**src/rtl/imem_boot_if.sv**
```systemverilog
// Boot/fetch bus of the instruction-memory boot controller: load control,
// program word stream, core fetch address and the instruction memory port.
interface imem_boot_if #(
  parameter int unsigned ADDR_W = 9,
  parameter int unsigned DATA_W = 32
);
  localparam int unsigned LEN_W = ADDR_W + 1;

  logic              start_load;
  logic [LEN_W-1:0]  load_len;
  logic              run_req;
  logic              s_valid;
  logic [DATA_W-1:0] s_data;
  logic              s_ready;
  logic [ADDR_W-1:0] fetch_addr;
  logic              mem_we;
  logic [ADDR_W-1:0] mem_addr;
  logic [DATA_W-1:0] mem_wdata;
  logic              core_hold;
  logic              load_done;
  logic              load_err;
  logic [LEN_W-1:0]  words_left;

  // Boot link / core side: drives requests, stream words and fetch address.
  modport master (
    output start_load, load_len, run_req, s_valid, s_data, fetch_addr,
    input  s_ready, mem_we, mem_addr, mem_wdata, core_hold, load_done,
           load_err, words_left
  );

  // Controller side.
  modport slave (
    input  start_load, load_len, run_req, s_valid, s_data, fetch_addr,
    output s_ready, mem_we, mem_addr, mem_wdata, core_hold, load_done,
           load_err, words_left
  );
endinterface

```
**src/rtl/imem_boot_ctrl.sv**
```systemverilog
// Instruction-memory boot controller: owns the single memory address port,
// streams a program into memory while the core is held in reset, then hands
// the port over to core fetch.
module imem_boot_ctrl #(
  parameter int unsigned DEPTH  = 512,
  parameter int unsigned ADDR_W = 9,
  parameter int unsigned DATA_W = 32
) (
  input  logic        clk,
  input  logic        rst,
  imem_boot_if.slave  bus
);
  localparam int unsigned LEN_W = ADDR_W + 1;

  typedef enum logic [1:0] {
    S_IDLE = 2'd0,
    S_LOAD = 2'd1,
    S_DONE = 2'd2,
    S_RUN  = 2'd3
  } state_e;

  state_e            state_q, state_d;
  logic [ADDR_W-1:0] wr_ptr_q, wr_ptr_d;
  logic [LEN_W-1:0]  words_left_q, words_left_d;
  logic              core_hold_q, core_hold_d;
  logic              load_done_q, load_done_d;
  logic              load_err_q, load_err_d;

  logic              len_ok_c;
  logic              accept_c;
  logic [DATA_W-1:0] wdata_c;

  // Length qualification and stream handshake.
  always_comb begin
    len_ok_c = (bus.load_len != '0) && (bus.load_len <= LEN_W'(DEPTH));
    accept_c = bus.s_valid && (state_q == S_LOAD);
    wdata_c  = bus.s_data;
  end

  // Next-state and registered-output logic.
  always_comb begin
    state_d      = state_q;
    wr_ptr_d     = wr_ptr_q;
    words_left_d = words_left_q;
    load_err_d   = 1'b0;

    case (state_q)
      S_IDLE: begin
        if (bus.start_load) begin
          if (len_ok_c) begin
            state_d      = S_LOAD;
            wr_ptr_d     = '0;
            words_left_d = bus.load_len;
          end else begin
            load_err_d = 1'b1;
          end
        end else if (bus.run_req) begin
          state_d = S_RUN;
        end
      end

      S_LOAD: begin
        if (accept_c) begin
          words_left_d = words_left_q - LEN_W'(1);
          // Pointer stops on the last word so a full-depth load never wraps.
          if (words_left_q == LEN_W'(1)) begin
            state_d = S_DONE;
          end else begin
            wr_ptr_d = wr_ptr_q + ADDR_W'(1);
          end
        end
      end

      S_DONE: begin
        state_d = S_RUN;
      end

      S_RUN: begin
        if (bus.start_load) begin
          if (len_ok_c) begin
            state_d      = S_LOAD;
            wr_ptr_d     = '0;
            words_left_d = bus.load_len;
          end else begin
            load_err_d = 1'b1;
          end
        end
      end

      default: begin
        state_d = S_IDLE;
      end
    endcase

    // Core stays held until the cycle after DONE; done pulses while in DONE.
    core_hold_d = (state_d != S_RUN);
    load_done_d = (state_d == S_DONE);
  end

  // State and output registers with synchronous reset.
  always_ff @(posedge clk) begin
    if (rst) begin
      state_q      <= S_IDLE;
      wr_ptr_q     <= '0;
      words_left_q <= '0;
      core_hold_q  <= 1'b1;
      load_done_q  <= 1'b0;
      load_err_q   <= 1'b0;
    end else begin
      state_q      <= state_d;
      wr_ptr_q     <= wr_ptr_d;
      words_left_q <= words_left_d;
      core_hold_q  <= core_hold_d;
      load_done_q  <= load_done_d;
      load_err_q   <= load_err_d;
    end
  end

  // Memory port mux: loader owns the address only while loading.
  assign bus.s_ready    = (state_q == S_LOAD);
  assign bus.mem_we     = accept_c;
  assign bus.mem_wdata  = wdata_c;
  assign bus.mem_addr   = (state_q == S_LOAD) ? wr_ptr_q : bus.fetch_addr;

  assign bus.core_hold  = core_hold_q;
  assign bus.load_done  = load_done_q;
  assign bus.load_err   = load_err_q;
  assign bus.words_left = words_left_q;
endmodule

```
**src/flat_wrapper.sv**
```systemverilog
// flat-port wrapper written by rule: the top's interface ports become plain ports
module imem_boot_ctrl_flat 
#(
  parameter int unsigned DEPTH  = 512,
  parameter int unsigned ADDR_W = 9,
  parameter int unsigned DATA_W = 32
)
  (clk, rst, bus_start_load, bus_load_len, bus_run_req, bus_s_valid, bus_s_data, bus_fetch_addr, bus_s_ready, bus_mem_we, bus_mem_addr, bus_mem_wdata, bus_core_hold, bus_load_done, bus_load_err, bus_words_left);
  imem_boot_if #(.ADDR_W(ADDR_W), .DATA_W(DATA_W)) bus_i ();
  input  logic clk;
  input  logic rst;
  input wire logic [$bits(bus_i.start_load)-1:0] bus_start_load;
  input wire logic [$bits(bus_i.load_len)-1:0] bus_load_len;
  input wire logic [$bits(bus_i.run_req)-1:0] bus_run_req;
  input wire logic [$bits(bus_i.s_valid)-1:0] bus_s_valid;
  input wire logic [$bits(bus_i.s_data)-1:0] bus_s_data;
  input wire logic [$bits(bus_i.fetch_addr)-1:0] bus_fetch_addr;
  output wire logic [$bits(bus_i.s_ready)-1:0] bus_s_ready;
  output wire logic [$bits(bus_i.mem_we)-1:0] bus_mem_we;
  output wire logic [$bits(bus_i.mem_addr)-1:0] bus_mem_addr;
  output wire logic [$bits(bus_i.mem_wdata)-1:0] bus_mem_wdata;
  output wire logic [$bits(bus_i.core_hold)-1:0] bus_core_hold;
  output wire logic [$bits(bus_i.load_done)-1:0] bus_load_done;
  output wire logic [$bits(bus_i.load_err)-1:0] bus_load_err;
  output wire logic [$bits(bus_i.words_left)-1:0] bus_words_left;
  assign bus_i.start_load = bus_start_load;
  assign bus_i.load_len = bus_load_len;
  assign bus_i.run_req = bus_run_req;
  assign bus_i.s_valid = bus_s_valid;
  assign bus_i.s_data = bus_s_data;
  assign bus_i.fetch_addr = bus_fetch_addr;
  assign bus_s_ready = bus_i.s_ready;
  assign bus_mem_we = bus_i.mem_we;
  assign bus_mem_addr = bus_i.mem_addr;
  assign bus_mem_wdata = bus_i.mem_wdata;
  assign bus_core_hold = bus_i.core_hold;
  assign bus_load_done = bus_i.load_done;
  assign bus_load_err = bus_i.load_err;
  assign bus_words_left = bus_i.words_left;
  imem_boot_ctrl #(.DEPTH(DEPTH), .ADDR_W(ADDR_W), .DATA_W(DATA_W)) u_core (.clk(clk), .rst(rst), .bus(bus_i));
endmodule
```
**config.mk**
```make
export PLATFORM = ihp-sg13g2
export DESIGN_NAME = imem_boot_ctrl_flat
export DESIGN_NICKNAME = d
export VERILOG_FILES = /design/src/rtl/imem_boot_if.sv /design/src/rtl/imem_boot_ctrl.sv /design/src/flat_wrapper.sv
export SDC_FILE = /design/constraint.sdc
export NUM_CORES = 1
export LEC_CHECK = 0
export ABC_CLOCK_PERIOD_IN_PS = 3000
export BUFFER_PORTS_ARGS = -buffer_cell sg13g2_buf_4
export CORE_MARGIN = 20
export CORE_UTILIZATION = 50
export DETAILED_ROUTE_END_ITERATION = 6
export GPL_TIMING_DRIVEN = 0
export PLACE_DENSITY = 0.88
export SYNTH_ARGS = -nofsm -noshare
export SYNTH_HDL_FRONTEND = slang
export SYNTH_SLANG_ARGS = --single-unit
export TNS_END_PERCENT = 50
```
**constraint.sdc**
```tcl
create_clock -name clk -period 3 [get_ports clk]
set_input_delay 0.3 -clock clk [delete_from_list [all_inputs] [get_ports clk]]
set_output_delay 0.3 -clock clk [all_outputs]
set_load 0.01 [all_outputs]
```
### Word level (Yosys, flattened, before mapping)

Cells that the tools add are included.

* bits in registers: 24
* input bits: 56
* output and inout bits: 56
* word-level logic and storage cells: 48

* add/sub/neg operators: 2
* magnitude comparators: 1
* eq/ne operators: 10
* muxes and demuxes: 18
* bitwise logic cells: 2
* reduce and logical (&&, ||, !) cells: 9

Operator list (count)
* 9-bit two-way mux: 5
* 10-bit two-way mux: 3
* 10-bit one-hot mux with 2 select lines: 1
* 9-bit one-hot mux with 2 select lines: 1
* 2-bit two-way mux: 6
* 10-bit by 1-bit == test with 1-bit output (second input constant): 1
* 10-bit <= comparator (second input constant): 1
* 10-bit nonzero test: 1
* 10-bit by 1-bit subtractor with 10-bit output (second input constant): 1
* 9-bit by 1-bit adder with 9-bit output (second input constant): 1
* 2-bit one-hot mux with 4 select lines: 1
* 2-bit == test (second input constant): 3
* 2-bit by 1-bit inequality test with 1-bit output (second input constant): 3
* 5-bit AND reduction: 1
* 2-bit inequality test (second input constant): 2
* 4-bit AND reduction: 1
* 3-bit OR reduction: 1
* 2-bit by 1-bit == test with 1-bit output (second input constant): 1
* 1-bit logical AND: 2
* 2-bit zero test: 1
* 1-bit NOT: 2
* 2-bit nonzero test: 1
* 2-bit OR reduction: 1
* 1-bit two-way mux: 1

### Depth between registers and ports, before layout

Gate-level depths: netlist of run 1.

* word-level depth: 6
* gate-level depth with buffers: 9
* gate-level depth less buffers: 7

### Least setup slack after synthesis of run 1

OpenSTA, ideal clock, no wires.

* kind: input port to flip-flop
* start: in bus_load_len[5]
* end: reg u_core.words_left_q[8] (netlist: u_core.bus.words_left[8])
* setup time: 0.121 ns
* arrival time: 1.103 ns
* required time: 2.879 ns
* path slack: 1.776 ns
* cell stages on the path: 6
* buffers on the path: 0
* cell sequence: nor4_2 > nand3_1 > xor2_1 > a21o_2 > mux2_1 > a21oi_2

* cells in the longest elaborated chain, start to end: 4
* elaborated cells between the ends (all ways): 5
* those cells by class: order compare: 1; eq/ne: 1; reduce/logical: 3

Ends and longest elaborated chain
* from (decl): line flat_wrapper.sv:13 `input wire logic [$bits(bus_i.load_len)-1:0] bus_load_len;`
* 10-bit <= comparator or 10-bit nonzero test (tied branches): line imem_boot_ctrl.sv:35 `len_ok_c = (bus.load_len != '0) && (bus.load_len <= LEN_W'(DEPTH));`
* 1-bit logical AND (*): line imem_boot_ctrl.sv:35
* 2-bit by 1-bit inequality test with 1-bit output (no line) (*)
* 4-bit AND reduction (no line) (*)
* to (signal assigned): line imem_boot_ctrl.sv:112 `words_left_q <= words_left_d;`
* to (decl): line imem_boot_ctrl.sv:24 `logic [LEN_W-1:0] words_left_q, words_left_d;`

Every way passes the cells marked *; elsewhere a longest branch is shown, timed or not.
A chain may end at the register's enable or synchronous reset.

### Final worst setup path of run 1

* start: reg u_core.state_q[1]
* end: reg u_core.wr_ptr_q[2]

* cells in the longest elaborated chain, start to end: 4
* elaborated cells between the ends (all ways): 12
* those cells by class: eq/ne: 6; mux: 1; reduce/logical: 5

Ends and longest elaborated chain
* from (decl): line imem_boot_ctrl.sv:22 `state_e state_q, state_d;`
* from (signal assigned): line imem_boot_ctrl.sv:110 `state_q <= state_d;`
* 2-bit == test (tied with other cells): line imem_boot_ctrl.sv:47 `case (state_q)`
* 2-bit OR reduction (no line) or 1-bit logical AND (tied branches)
* 2-bit by 1-bit inequality test with 1-bit output (no line) or 2-bit nonzero test (tied branches)
* 5-bit AND reduction (no line)
* to (signal assigned): line imem_boot_ctrl.sv:111 `wr_ptr_q <= wr_ptr_d;`
* to (decl): line imem_boot_ctrl.sv:23 `logic [ADDR_W-1:0] wr_ptr_q, wr_ptr_d;`

Parallel ways exist; a longest one is shown, timed or not.

==> results of run 1 <==
==> state kept, by name, indices dropped and copies added (netlist names) <==
| name | flops |
|---|---|
| u_core.wr_ptr_q | 9 |
| u_core.state_q | 2 |
| u_core.bus.words_left | 10 |
| u_core.bus.load_done | 1 |
| u_core.bus.load_err | 1 |
| u_core.bus.core_hold | 1 |
==> through the flow <==
step | instances | cell area, um^2 | hold slack (ps) | setup slack (ps)
floorplan | 241 | 3260 | 286 | 1780
global placement | 319 | 4390 | 306 | 1560
detailed placement | 328 | 4450 | 309 | 1430
CTS | 333 | 4530 | 291 | 1320
global route | 333 | 4530 | 304 | 1140
finish | 333 | 4530 | 295 | 1290
==> worst paths after layout <==
| kind | startpoint | endpoint | slack (ps) |
|---|---|---|---|
| worst max-delay path | u_core.state_q[1] | u_core.wr_ptr_q[2] | 1290 |
| worst min-delay path | bus_load_len[0] | u_core.bus.words_left[0] | 290 |
| worst max register to register | u_core.state_q[1] | u_core.wr_ptr_q[2] | 1290 |
| worst min register to register | u_core.wr_ptr_q[3] | u_core.wr_ptr_q[3] | 330 |
==> critical path: stages (launching register included) <==
cell and delay, ps:
dfrbpq_1 230, nand2b_1 110, buf_8 80, buf_1 210, nand3_1 220, a21oi_1 160, o21ai_1 120, buf_8 110
buf_1 140, o21ai_1 120, a21oi_1 80
==> metal layers <==
metal,vias up,GRT usage (%),wire length [um]
Metal1,949,-,-
Metal2,808,20.9,4340
Metal3,44,12.7,3650
Metal4,0,0,187
Metal5,-,0,0
==> cells by family after synthesis <==
group                  count (synthesis)  synth area share (%)
AND/OR/NAND/NOR                       71                  22.4
flip-flops                            24                  38.1
other                                  1                 0.235
AO/OA/AOI/OAI                         62                  19.5
buffers and inverters                 49                  13.4
multiplexers                          10                  5.87
XOR/XNOR                               1                 0.470
==> layout by cell type, fill, tap and decap left out, drive strengths merged <==
cell type / count
nor4: 2
a22oi: 5
nor3: 6
a21o: 4
a21oi: 26
xor2: 1
inv: 8
dfrbpq: 24
and4: 1
buf: 133
o21ai: 27
nor2b: 5
nand4: 2
nor2: 14
mux2: 10
or4: 2
and2: 3
nand3: 4
or3: 3
nand3b: 4
tiehi: 24
or2: 6
nand2: 7
nand2b: 12
==> area by class of cell <==
cell class | count | area, um^2 | share of cell area (%)
Clock buffer | 5 | 72.6 | 1.60
Buffer | 41 | 354 | 7.82
Multi-Input combinational cell | 144 | 1490 | 32.9
Sequential cell | 24 | 1180 | 26.0
Timing Repair Buffer | 87 | 1200 | 26.5
Tie cell | 24 | 174 | 3.85
Inverter | 8 | 61.7 | 1.36
==> power by group <==
part | switching [mW] | internal, mW
Combinational | 0.111 | 0.127
Sequential | 0.0148 | 0.456
Clock | 0.0648 | 0.0614
Total | 0.191 | 0.644
==> run metrics, run 1 <==
total clock sinks 24; Worst-Margin Slew 257 ps; DR vias/cell approximately 5.4; final core utilization roughly three quarters; DP HPWL about 7000 um; routed wire length about 8000 um; max-fanout violation count 0; Setup Fix Bufs, Post-CTS 0; setup TNS 0 ps; ranking of synthesized cells by area dfrbpq_1, buf_1, o21ai_1, a21oi_1, mux2_1; fin. max-slew vios 0; Hold WC Path Type in2reg; vias between 1500 and 2000; GRT Residual Overflow 0; drt wl/cell 24.6 um; Yosys reg bits 24; count of warnings emitted by yosys 1; Register-to-Register Path Depth 10; # hold bufs at CTS 0; die area roughly 14000 um^2; number of max-cap violations 0; final hold viol count 0; Distinct cells, synth 35; vias in the first global route approximately 1900; antenna violations before repair 0; Synth Cell Area slightly above 3000 um^2; Worst Setup Path Type reg2reg; synthesis-to-layout area growth 46.5%; CTS HTree Levels 2; placer's final routability congestion estimate approximately 0.57; mean post-synth cell area around 14 um^2; Die H 119 um; first-pass GRT wire length around 13000 um; Initial Util between 50% and 60%; CP arrival roughly 1800 ps; gr usage total 8.14%; Post-Syn Instances 218; count of buffers from port buffering ~80; Peak VDD IR 1.67 mV; Hold Path Depth 3; ys flop type dfrbpq_1; CORE AREA roughly 5900 um^2; clock tree buffer depth 2; largest net degree at the start of global routing 9; Post-layout nets between 300 and 400; top-count cell post-synth buf_1; Top Ports between 100 and 150; drt first pass iters 4; post-synth top area share between 30% and 40%; CTS clk-pin slew, worst paths 50 ps; tapcell count 0; Tmin final 1710 ps; PostCTS Resize Cnt 0; Final setup viols 0; dominant cell type by area after synthesis dfrbpq_1; Residual DRC 0; Overall Power about 0.84 mW; Max transition margin 89.7%; Max Freq about 600 MHz; CTS tree built; cts bufs inserted 5; register area share after synthesis 38.1%; largest fanout on the critical path 8; status complete, no violations; Required @ worst endpoint approximately 3000 ps; most instantiated cells after synthesis buf_1, o21ai_1, dfrbpq_1; share of layout cells above drive strength 1 30.3%; Worst-Skew Late Latency approximately 190 ps; RSZ-0062 raised after global routing no; Clock Skew approximately 5.7 ps; PwrDens roughly 180 nW/um^2; CP Launch Type register; # fillers approximately 270; antenna fix cells 0; crit end category register; leakage 123 nW; Die Width ~120 um; Tcrit/Tclk final 57.0%; # rows 20; antenna viol nets, final 0; First DRT Iteration DRCs 90; clk root buf buf_4
Note: power is estimated with default switching activity, not from simulation.
==> run 2: changes to the inputs <==
- ABC_AREA: default -> 1
- ABC_CLOCK_PERIOD_IN_PS: 3000 -> 1550
- CORE_UTILIZATION: 50 -> 43
- PLACE_DENSITY: 0.88 -> 0.79
- clock period: 3 -> 1.55 ns (I/O delays scaled with it)
==> run 2 against run 1 <==
  * Register-to-register slack got worse by 1100 ps
  * Critical path depth fell by 1
  * Combinational power rose by 140%
  * Clock skew barely moved
  * Clock power rose by 100%
  * Largest cell class is now multi-input combinational cells
==> run metrics, run 2 <==
total clock sinks 24; reg2reg start u_core.state_q[0]; vias in the first global route 1979; Min Hold Slack around 150 ps; most used cell, CP buf_4; ys flop type dfrbpq_1; dominant cell type by area after synthesis dfrbpq_1; gr usage total roughly 7.2%; first-pass GRT wire length approximately 13000 um; leakage between 150 and 200 nW; routed wire length ~8500 um; Max Freq 701 MHz; FF-to-FF setup slack 150 ps; die area about 16000 um^2; Distinct cells, synth 25; final hold viol count 0; CP bufs+invs 7; CTS HTree Levels 2; ranking of synthesized cells by area dfrbpq_1, a21oi_1, buf_1, nand2_1, nor2_1; Initial Util about 45%; Required @ worst endpoint 1390 ps; vias 1903; Peak VDD IR ~3.4 mV; Post-Syn Instances ~270; tapcell count 0; placer's final routability congestion estimate between 0.5 and 0.6; Post-layout nets 446; most frequent cells in the layout buf_4, buf_1, a21oi_1; share of layout cells above drive strength 1 just under 30%; drt first pass iters 4; CTS clk-pin slew, worst paths roughly 40 ps; synthesis-to-layout area growth 44.8%; GRT Residual Overflow 0; PostCTS Resize Cnt 1; count of warnings emitted by yosys 1; RSZ-0062 raised after global routing no; CTS tree built; CORE AREA 7220 um^2; max-fanout violation count 0; Die Width approximately 130 um; crit-path leading delay family buffers and inverters; mean post-synth cell area approximately 12 um^2; number of max-cap violations 0; crit end category output pin; most instantiated cells after synthesis a21oi_1, buf_1, nand2_1; leading cell type in the layout, fill and taps excluded buf_4; Largest register FFs 10; Register-to-Register Path Depth 14; Worst-Skew Late Latency roughly 200 ps; status complete, no violations; drt wl/cell ~22 um; # rows 22; clock tree buffer depth 2; post-synth top area share a little over a third; Tmin final between 1000 and 1500 ps; antenna viol nets, final 0; max layer used Metal4; antenna violations before repair 0; Max transition margin 90.2%; Setup Fix Bufs, Post-CTS 0; wire length on Metal2 roughly 4300 um; Final setup viols 0; Worst Min Path Start bus_start_load; Die H about 130 um; First DRT Iteration DRCs slightly above 80; Tcrit/Tclk final about 90%; Hold Path Depth 3; DP HPWL 7320 um; Top Ports 112; Yosys reg bits 24; cts bufs inserted 5; CP peak stage delay around 220 ps; Worst R2R End u_core.wr_ptr_q[2]; CP Launch Type register; fin. max-slew vios 0; largest fanout on the critical path 8; Synth Cell Area 3260 um^2; setup TNS 0 ps; Worst-Margin Slew roughly 250 ps; Metal3 Wirelength between 4000 and 5000 um; Metal4 routed WL ~100 um; Worst Setup Path Type reg2out; clk root buf buf_4; Clock Skew 5.28 ps; Cell Chain, Critical Path inv_1 -> nor2_2 -> buf_4 -> buf_4 -> inv_4 -> buf_1 -> buf_1 -> a21oi_1 -> buf_4; # hold bufs at CTS 0; Hold Path End u_core.bus.load_err; largest net degree at the start of global routing 9; CP arrival ~1300 ps; register area share after synthesis between 30 and 40%; Hold WC Path Type in2reg; PwrDens 375 nW/um^2; DR vias/cell about 5; count of buffers from port buffering 78; Crit-path slowest cell dfrbpq_1; Residual DRC 0; antenna fix cells 0
==> run 2: kinds of logic after synthesis <==
kind of cell	after synthesis	synth area share, %
AND/OR/NAND/NOR	115	30.1
other	1	0.222
XOR/XNOR	6	2.67
buffers and inverters	71	15.4
flip-flops	24	36.0
AO/OA/AOI/OAI	55	15.6
==> run 2: tightest hold or removal path, stage by stage <==
cell and delay (ps):
buf_4 70, nand3_1 40, nor2_1 40
==> run 2: cell type report <==
cell class | instances | area (um^2)
Buffer | 43 | 347
Fill cell | 394 | 2500
Sequential cell | 24 | 1180
Tie cell | 24 | 174
Timing Repair Buffer | 88 | 1220
Clock buffer | 5 | 72.6
Multi-Input combinational cell | 176 | 1580
Inverter | 28 | 158
==> run 2: metal layers <==
layer	vias up	track usage (%)
Metal4	0	0
Metal1	1076	-
Metal2	805	17.2
Metal3	22	12.3
Metal5	-	0
==> run 2: stage by stage <==
stage / setup slack [ps] / area, um^2 / total power [mW] / std cells / utilization [%]
2_1_floorplan: 474 / 3430 / 1.26 / 295 / -
3_3_place_gp: 267 / 4560 / 1.50 / 373 / 63.2
3_5_place_dp: -45.0 / 4640 / 1.53 / 383 / 64.2
4_1_cts: 14.2 / 4710 / 1.78 / 388 / 65.2
5_1_grt: 11.5 / 4730 / 1.87 / 388 / 65.4
6_report: 124 / 4730 / 1.77 / 388 / 65.4
==> run 2: worst max-delay path by stage <==
stage                                  start            endpoint  slack, ps  depth (start not counted)
detailed placement         u_core.state_q[0]  u_core.wr_ptr_q[7]        -50                         12
global route               u_core.state_q[0]     bus_mem_addr[8]         10                          9
floorplan                  u_core.state_q[0]  u_core.wr_ptr_q[3]        470                         12
finish                     u_core.state_q[0]     bus_mem_addr[8]        120                          9
CTS                        u_core.state_q[0]  u_core.wr_ptr_q[7]         10                         12
global placement    u_core.bus.words_left[0]  u_core.wr_ptr_q[4]        270                          8
==> run 2: power breakdown <==
group	total [mW]	internal [mW]	switching (mW)
clock	0.253	0.119	0.134
combinational	0.574	0.286	0.288
sequential	0.945	0.905	0.0400
total	1.77	1.31	0.462
==> run 3: changes to the inputs <==
==> constraint.sdc (replaced) <==
create_clock -name clk -period 1.55 [get_ports clk]
set_input_delay 0.0775 -clock clk [delete_from_list [all_inputs] [get_ports clk]]
set_output_delay 0.0775 -clock clk [all_outputs]
set_load 0.01 [all_outputs]
==> run 3 against run 2 <==
  * Sequential cell count unchanged
  * First-iteration DRC count decreased by 9.9%
  * Worst setup slack improved by 18 ps
  * Worst hold slack got worse by 78 ps
  * Via count unchanged
  * Core utilization decreased by 0.050 points
  * Final cell count unchanged
  * Wire length increased by 0.11%
  * Non-clock buffer count unchanged
  * Critical endpoint is now u_core.wr_ptr_q[2]
==> run metrics, run 3 (same netlist as run 2, synthesis figures left out) <==
status complete, no violations; max-fanout violation count 0; Peak VDD IR around 3.4 mV; First DRT Iteration DRCs 73; Worst Setup Path Type reg2reg; DR vias/cell between 4 and 5; Top Ports ~110; synthesis-to-layout area growth 44.7%; Worst-Margin Slew 238 ps; CTS clk-pin slew, worst paths ~50 ps; Max Freq between 700 and 800 MHz; die area between 15000 and 20000 um^2; CTS HTree Levels 2; leading cell type in the layout, fill and taps excluded buf_4; Residual DRC 0; Final setup viols 0; CP peak stage delay roughly 220 ps; count of buffers from port buffering just under 80; Post-layout nets 446; antenna fix cells 0; CP bufs+invs 7; Largest register FFs 10; setup TNS 0 ps; Worst-Skew Late Latency around 190 ps; GRT Residual Overflow 0; CORE AREA 7220 um^2; largest net degree at the start of global routing 9; most used cell, CP nand2_2; Cell Chain, Critical Path inv_1 -> nor2_2 -> buf_4 -> buf_4 -> inv_4 -> nor2_1 -> inv_1 -> nand2_2 -> nand2_2 -> buf_8 -> buf_2 -> nand2_2 -> nand2_2 -> nor2_2; Die H between 100 and 150 um; tapcell count 0; clock tree buffer depth 2; cts bufs inserted 5; CP arrival roughly 1500 ps; Overall Power roughly 1.8 mW; RSZ-0062 raised after global routing no; total clock sinks 24; Hold WC Path Type in2reg; Required @ worst endpoint 1630 ps; crit end category register; CP Launch Type register; Clock Skew 5.10 ps; Tmin final about 1400 ps; Post-Layout Cell Count 388; leakage roughly 190 nW; clk root buf buf_4; crit-path leading delay family buffers and inverters; DP HPWL between 7000 and 8000 um; vias 1903; Tcrit/Tclk final roughly 90%; most frequent cells in the layout buf_4, buf_1, a21oi_1; Placed Cells between 300 and 400; gr usage total between 7 and 8%; share of layout cells above drive strength 1 28.6%; largest fanout on the critical path 8; PostCTS Resize Cnt 1; Setup Fix Bufs, Post-CTS 0; placer's final routability congestion estimate between 0.5 and 0.6; vias in the first global route between 1500 and 2000; fin. max-slew vios 0; routed wire length 8480 um; first-pass GRT wire length ~13000 um; Die Width between 100 and 150 um; Crit-path slowest cell dfrbpq_1; drt wl/cell between 20 and 25 um; number of max-cap violations 0; final hold viol count 0; PwrDens between 300 and 400 nW/um^2; drt first pass iters 4; # hold bufs at CTS 0; Initial Util a little under half; Max transition margin between 90% and 100%; final core utilization between 60% and 70%; CTS tree built; antenna viol nets, final 0; antenna violations before repair 0; # rows 22
## run 3: worst reg2reg max path, stage delays in order (launching register included)
cell and delay (ps):
dfrbpq_1 220, inv_1 70, nor2_2 50, buf_4 90, buf_4 120, inv_4 50, nor2_1 90, inv_1 60
nand2_2 90, nand2_2 100, buf_8 100, buf_2 120, nand2_2 50, nand2_2 50, nor2_2 40
## run 3: path summary, 6_finish.rpt
path | startpoint | end | slack [ps] | depth (start not counted)
worst min register to register | u_core.wr_ptr_q[4] | u_core.wr_ptr_q[4] | 320 | 2
worst max register to register | u_core.state_q[0] | u_core.wr_ptr_q[2] | 140 | 14
worst min-delay path | bus_start_load | u_core.bus.load_err | 70 | 3
worst max-delay path | u_core.state_q[0] | u_core.wr_ptr_q[2] | 140 | 14
## run 3: layer usage
layer   global-route usage [%]  vias to the layer above  wire, um
Metal1                       -                     1075         -
Metal2                    17.2                      805      4330
Metal3                    12.3                       23      4020
Metal4                       0                        0       123
Metal5                       0                        -         0
## run 3: stage by stage
stage	hold WS, ps	setup slack (ps)	cell area (um^2)
after global routing	63.7	10.6	4720
after CTS	59.7	14.2	4710
after floorplan	172	474	3430
after detailed placement	267	-45.0	4640
final	67.6	142	4720
after global placement	260	267	4560
## run 3: power breakdown
part           internal [mW]  switching [mW]  total, mW
combinational          0.284           0.289      0.573
clock                  0.119           0.133      0.253
sequential             0.905          0.0403      0.946
total                   1.31           0.462       1.77
## run 3: layout make-up
class                   count  area [um^2]
multi-input cells         176         1580
inverters                  28          158
tie cells                  24          174
fillers                   393         2500
repair buffers             88         1220
clock buffers               5         72.6
flip-flops and latches     24         1180
plain buffers              43          347
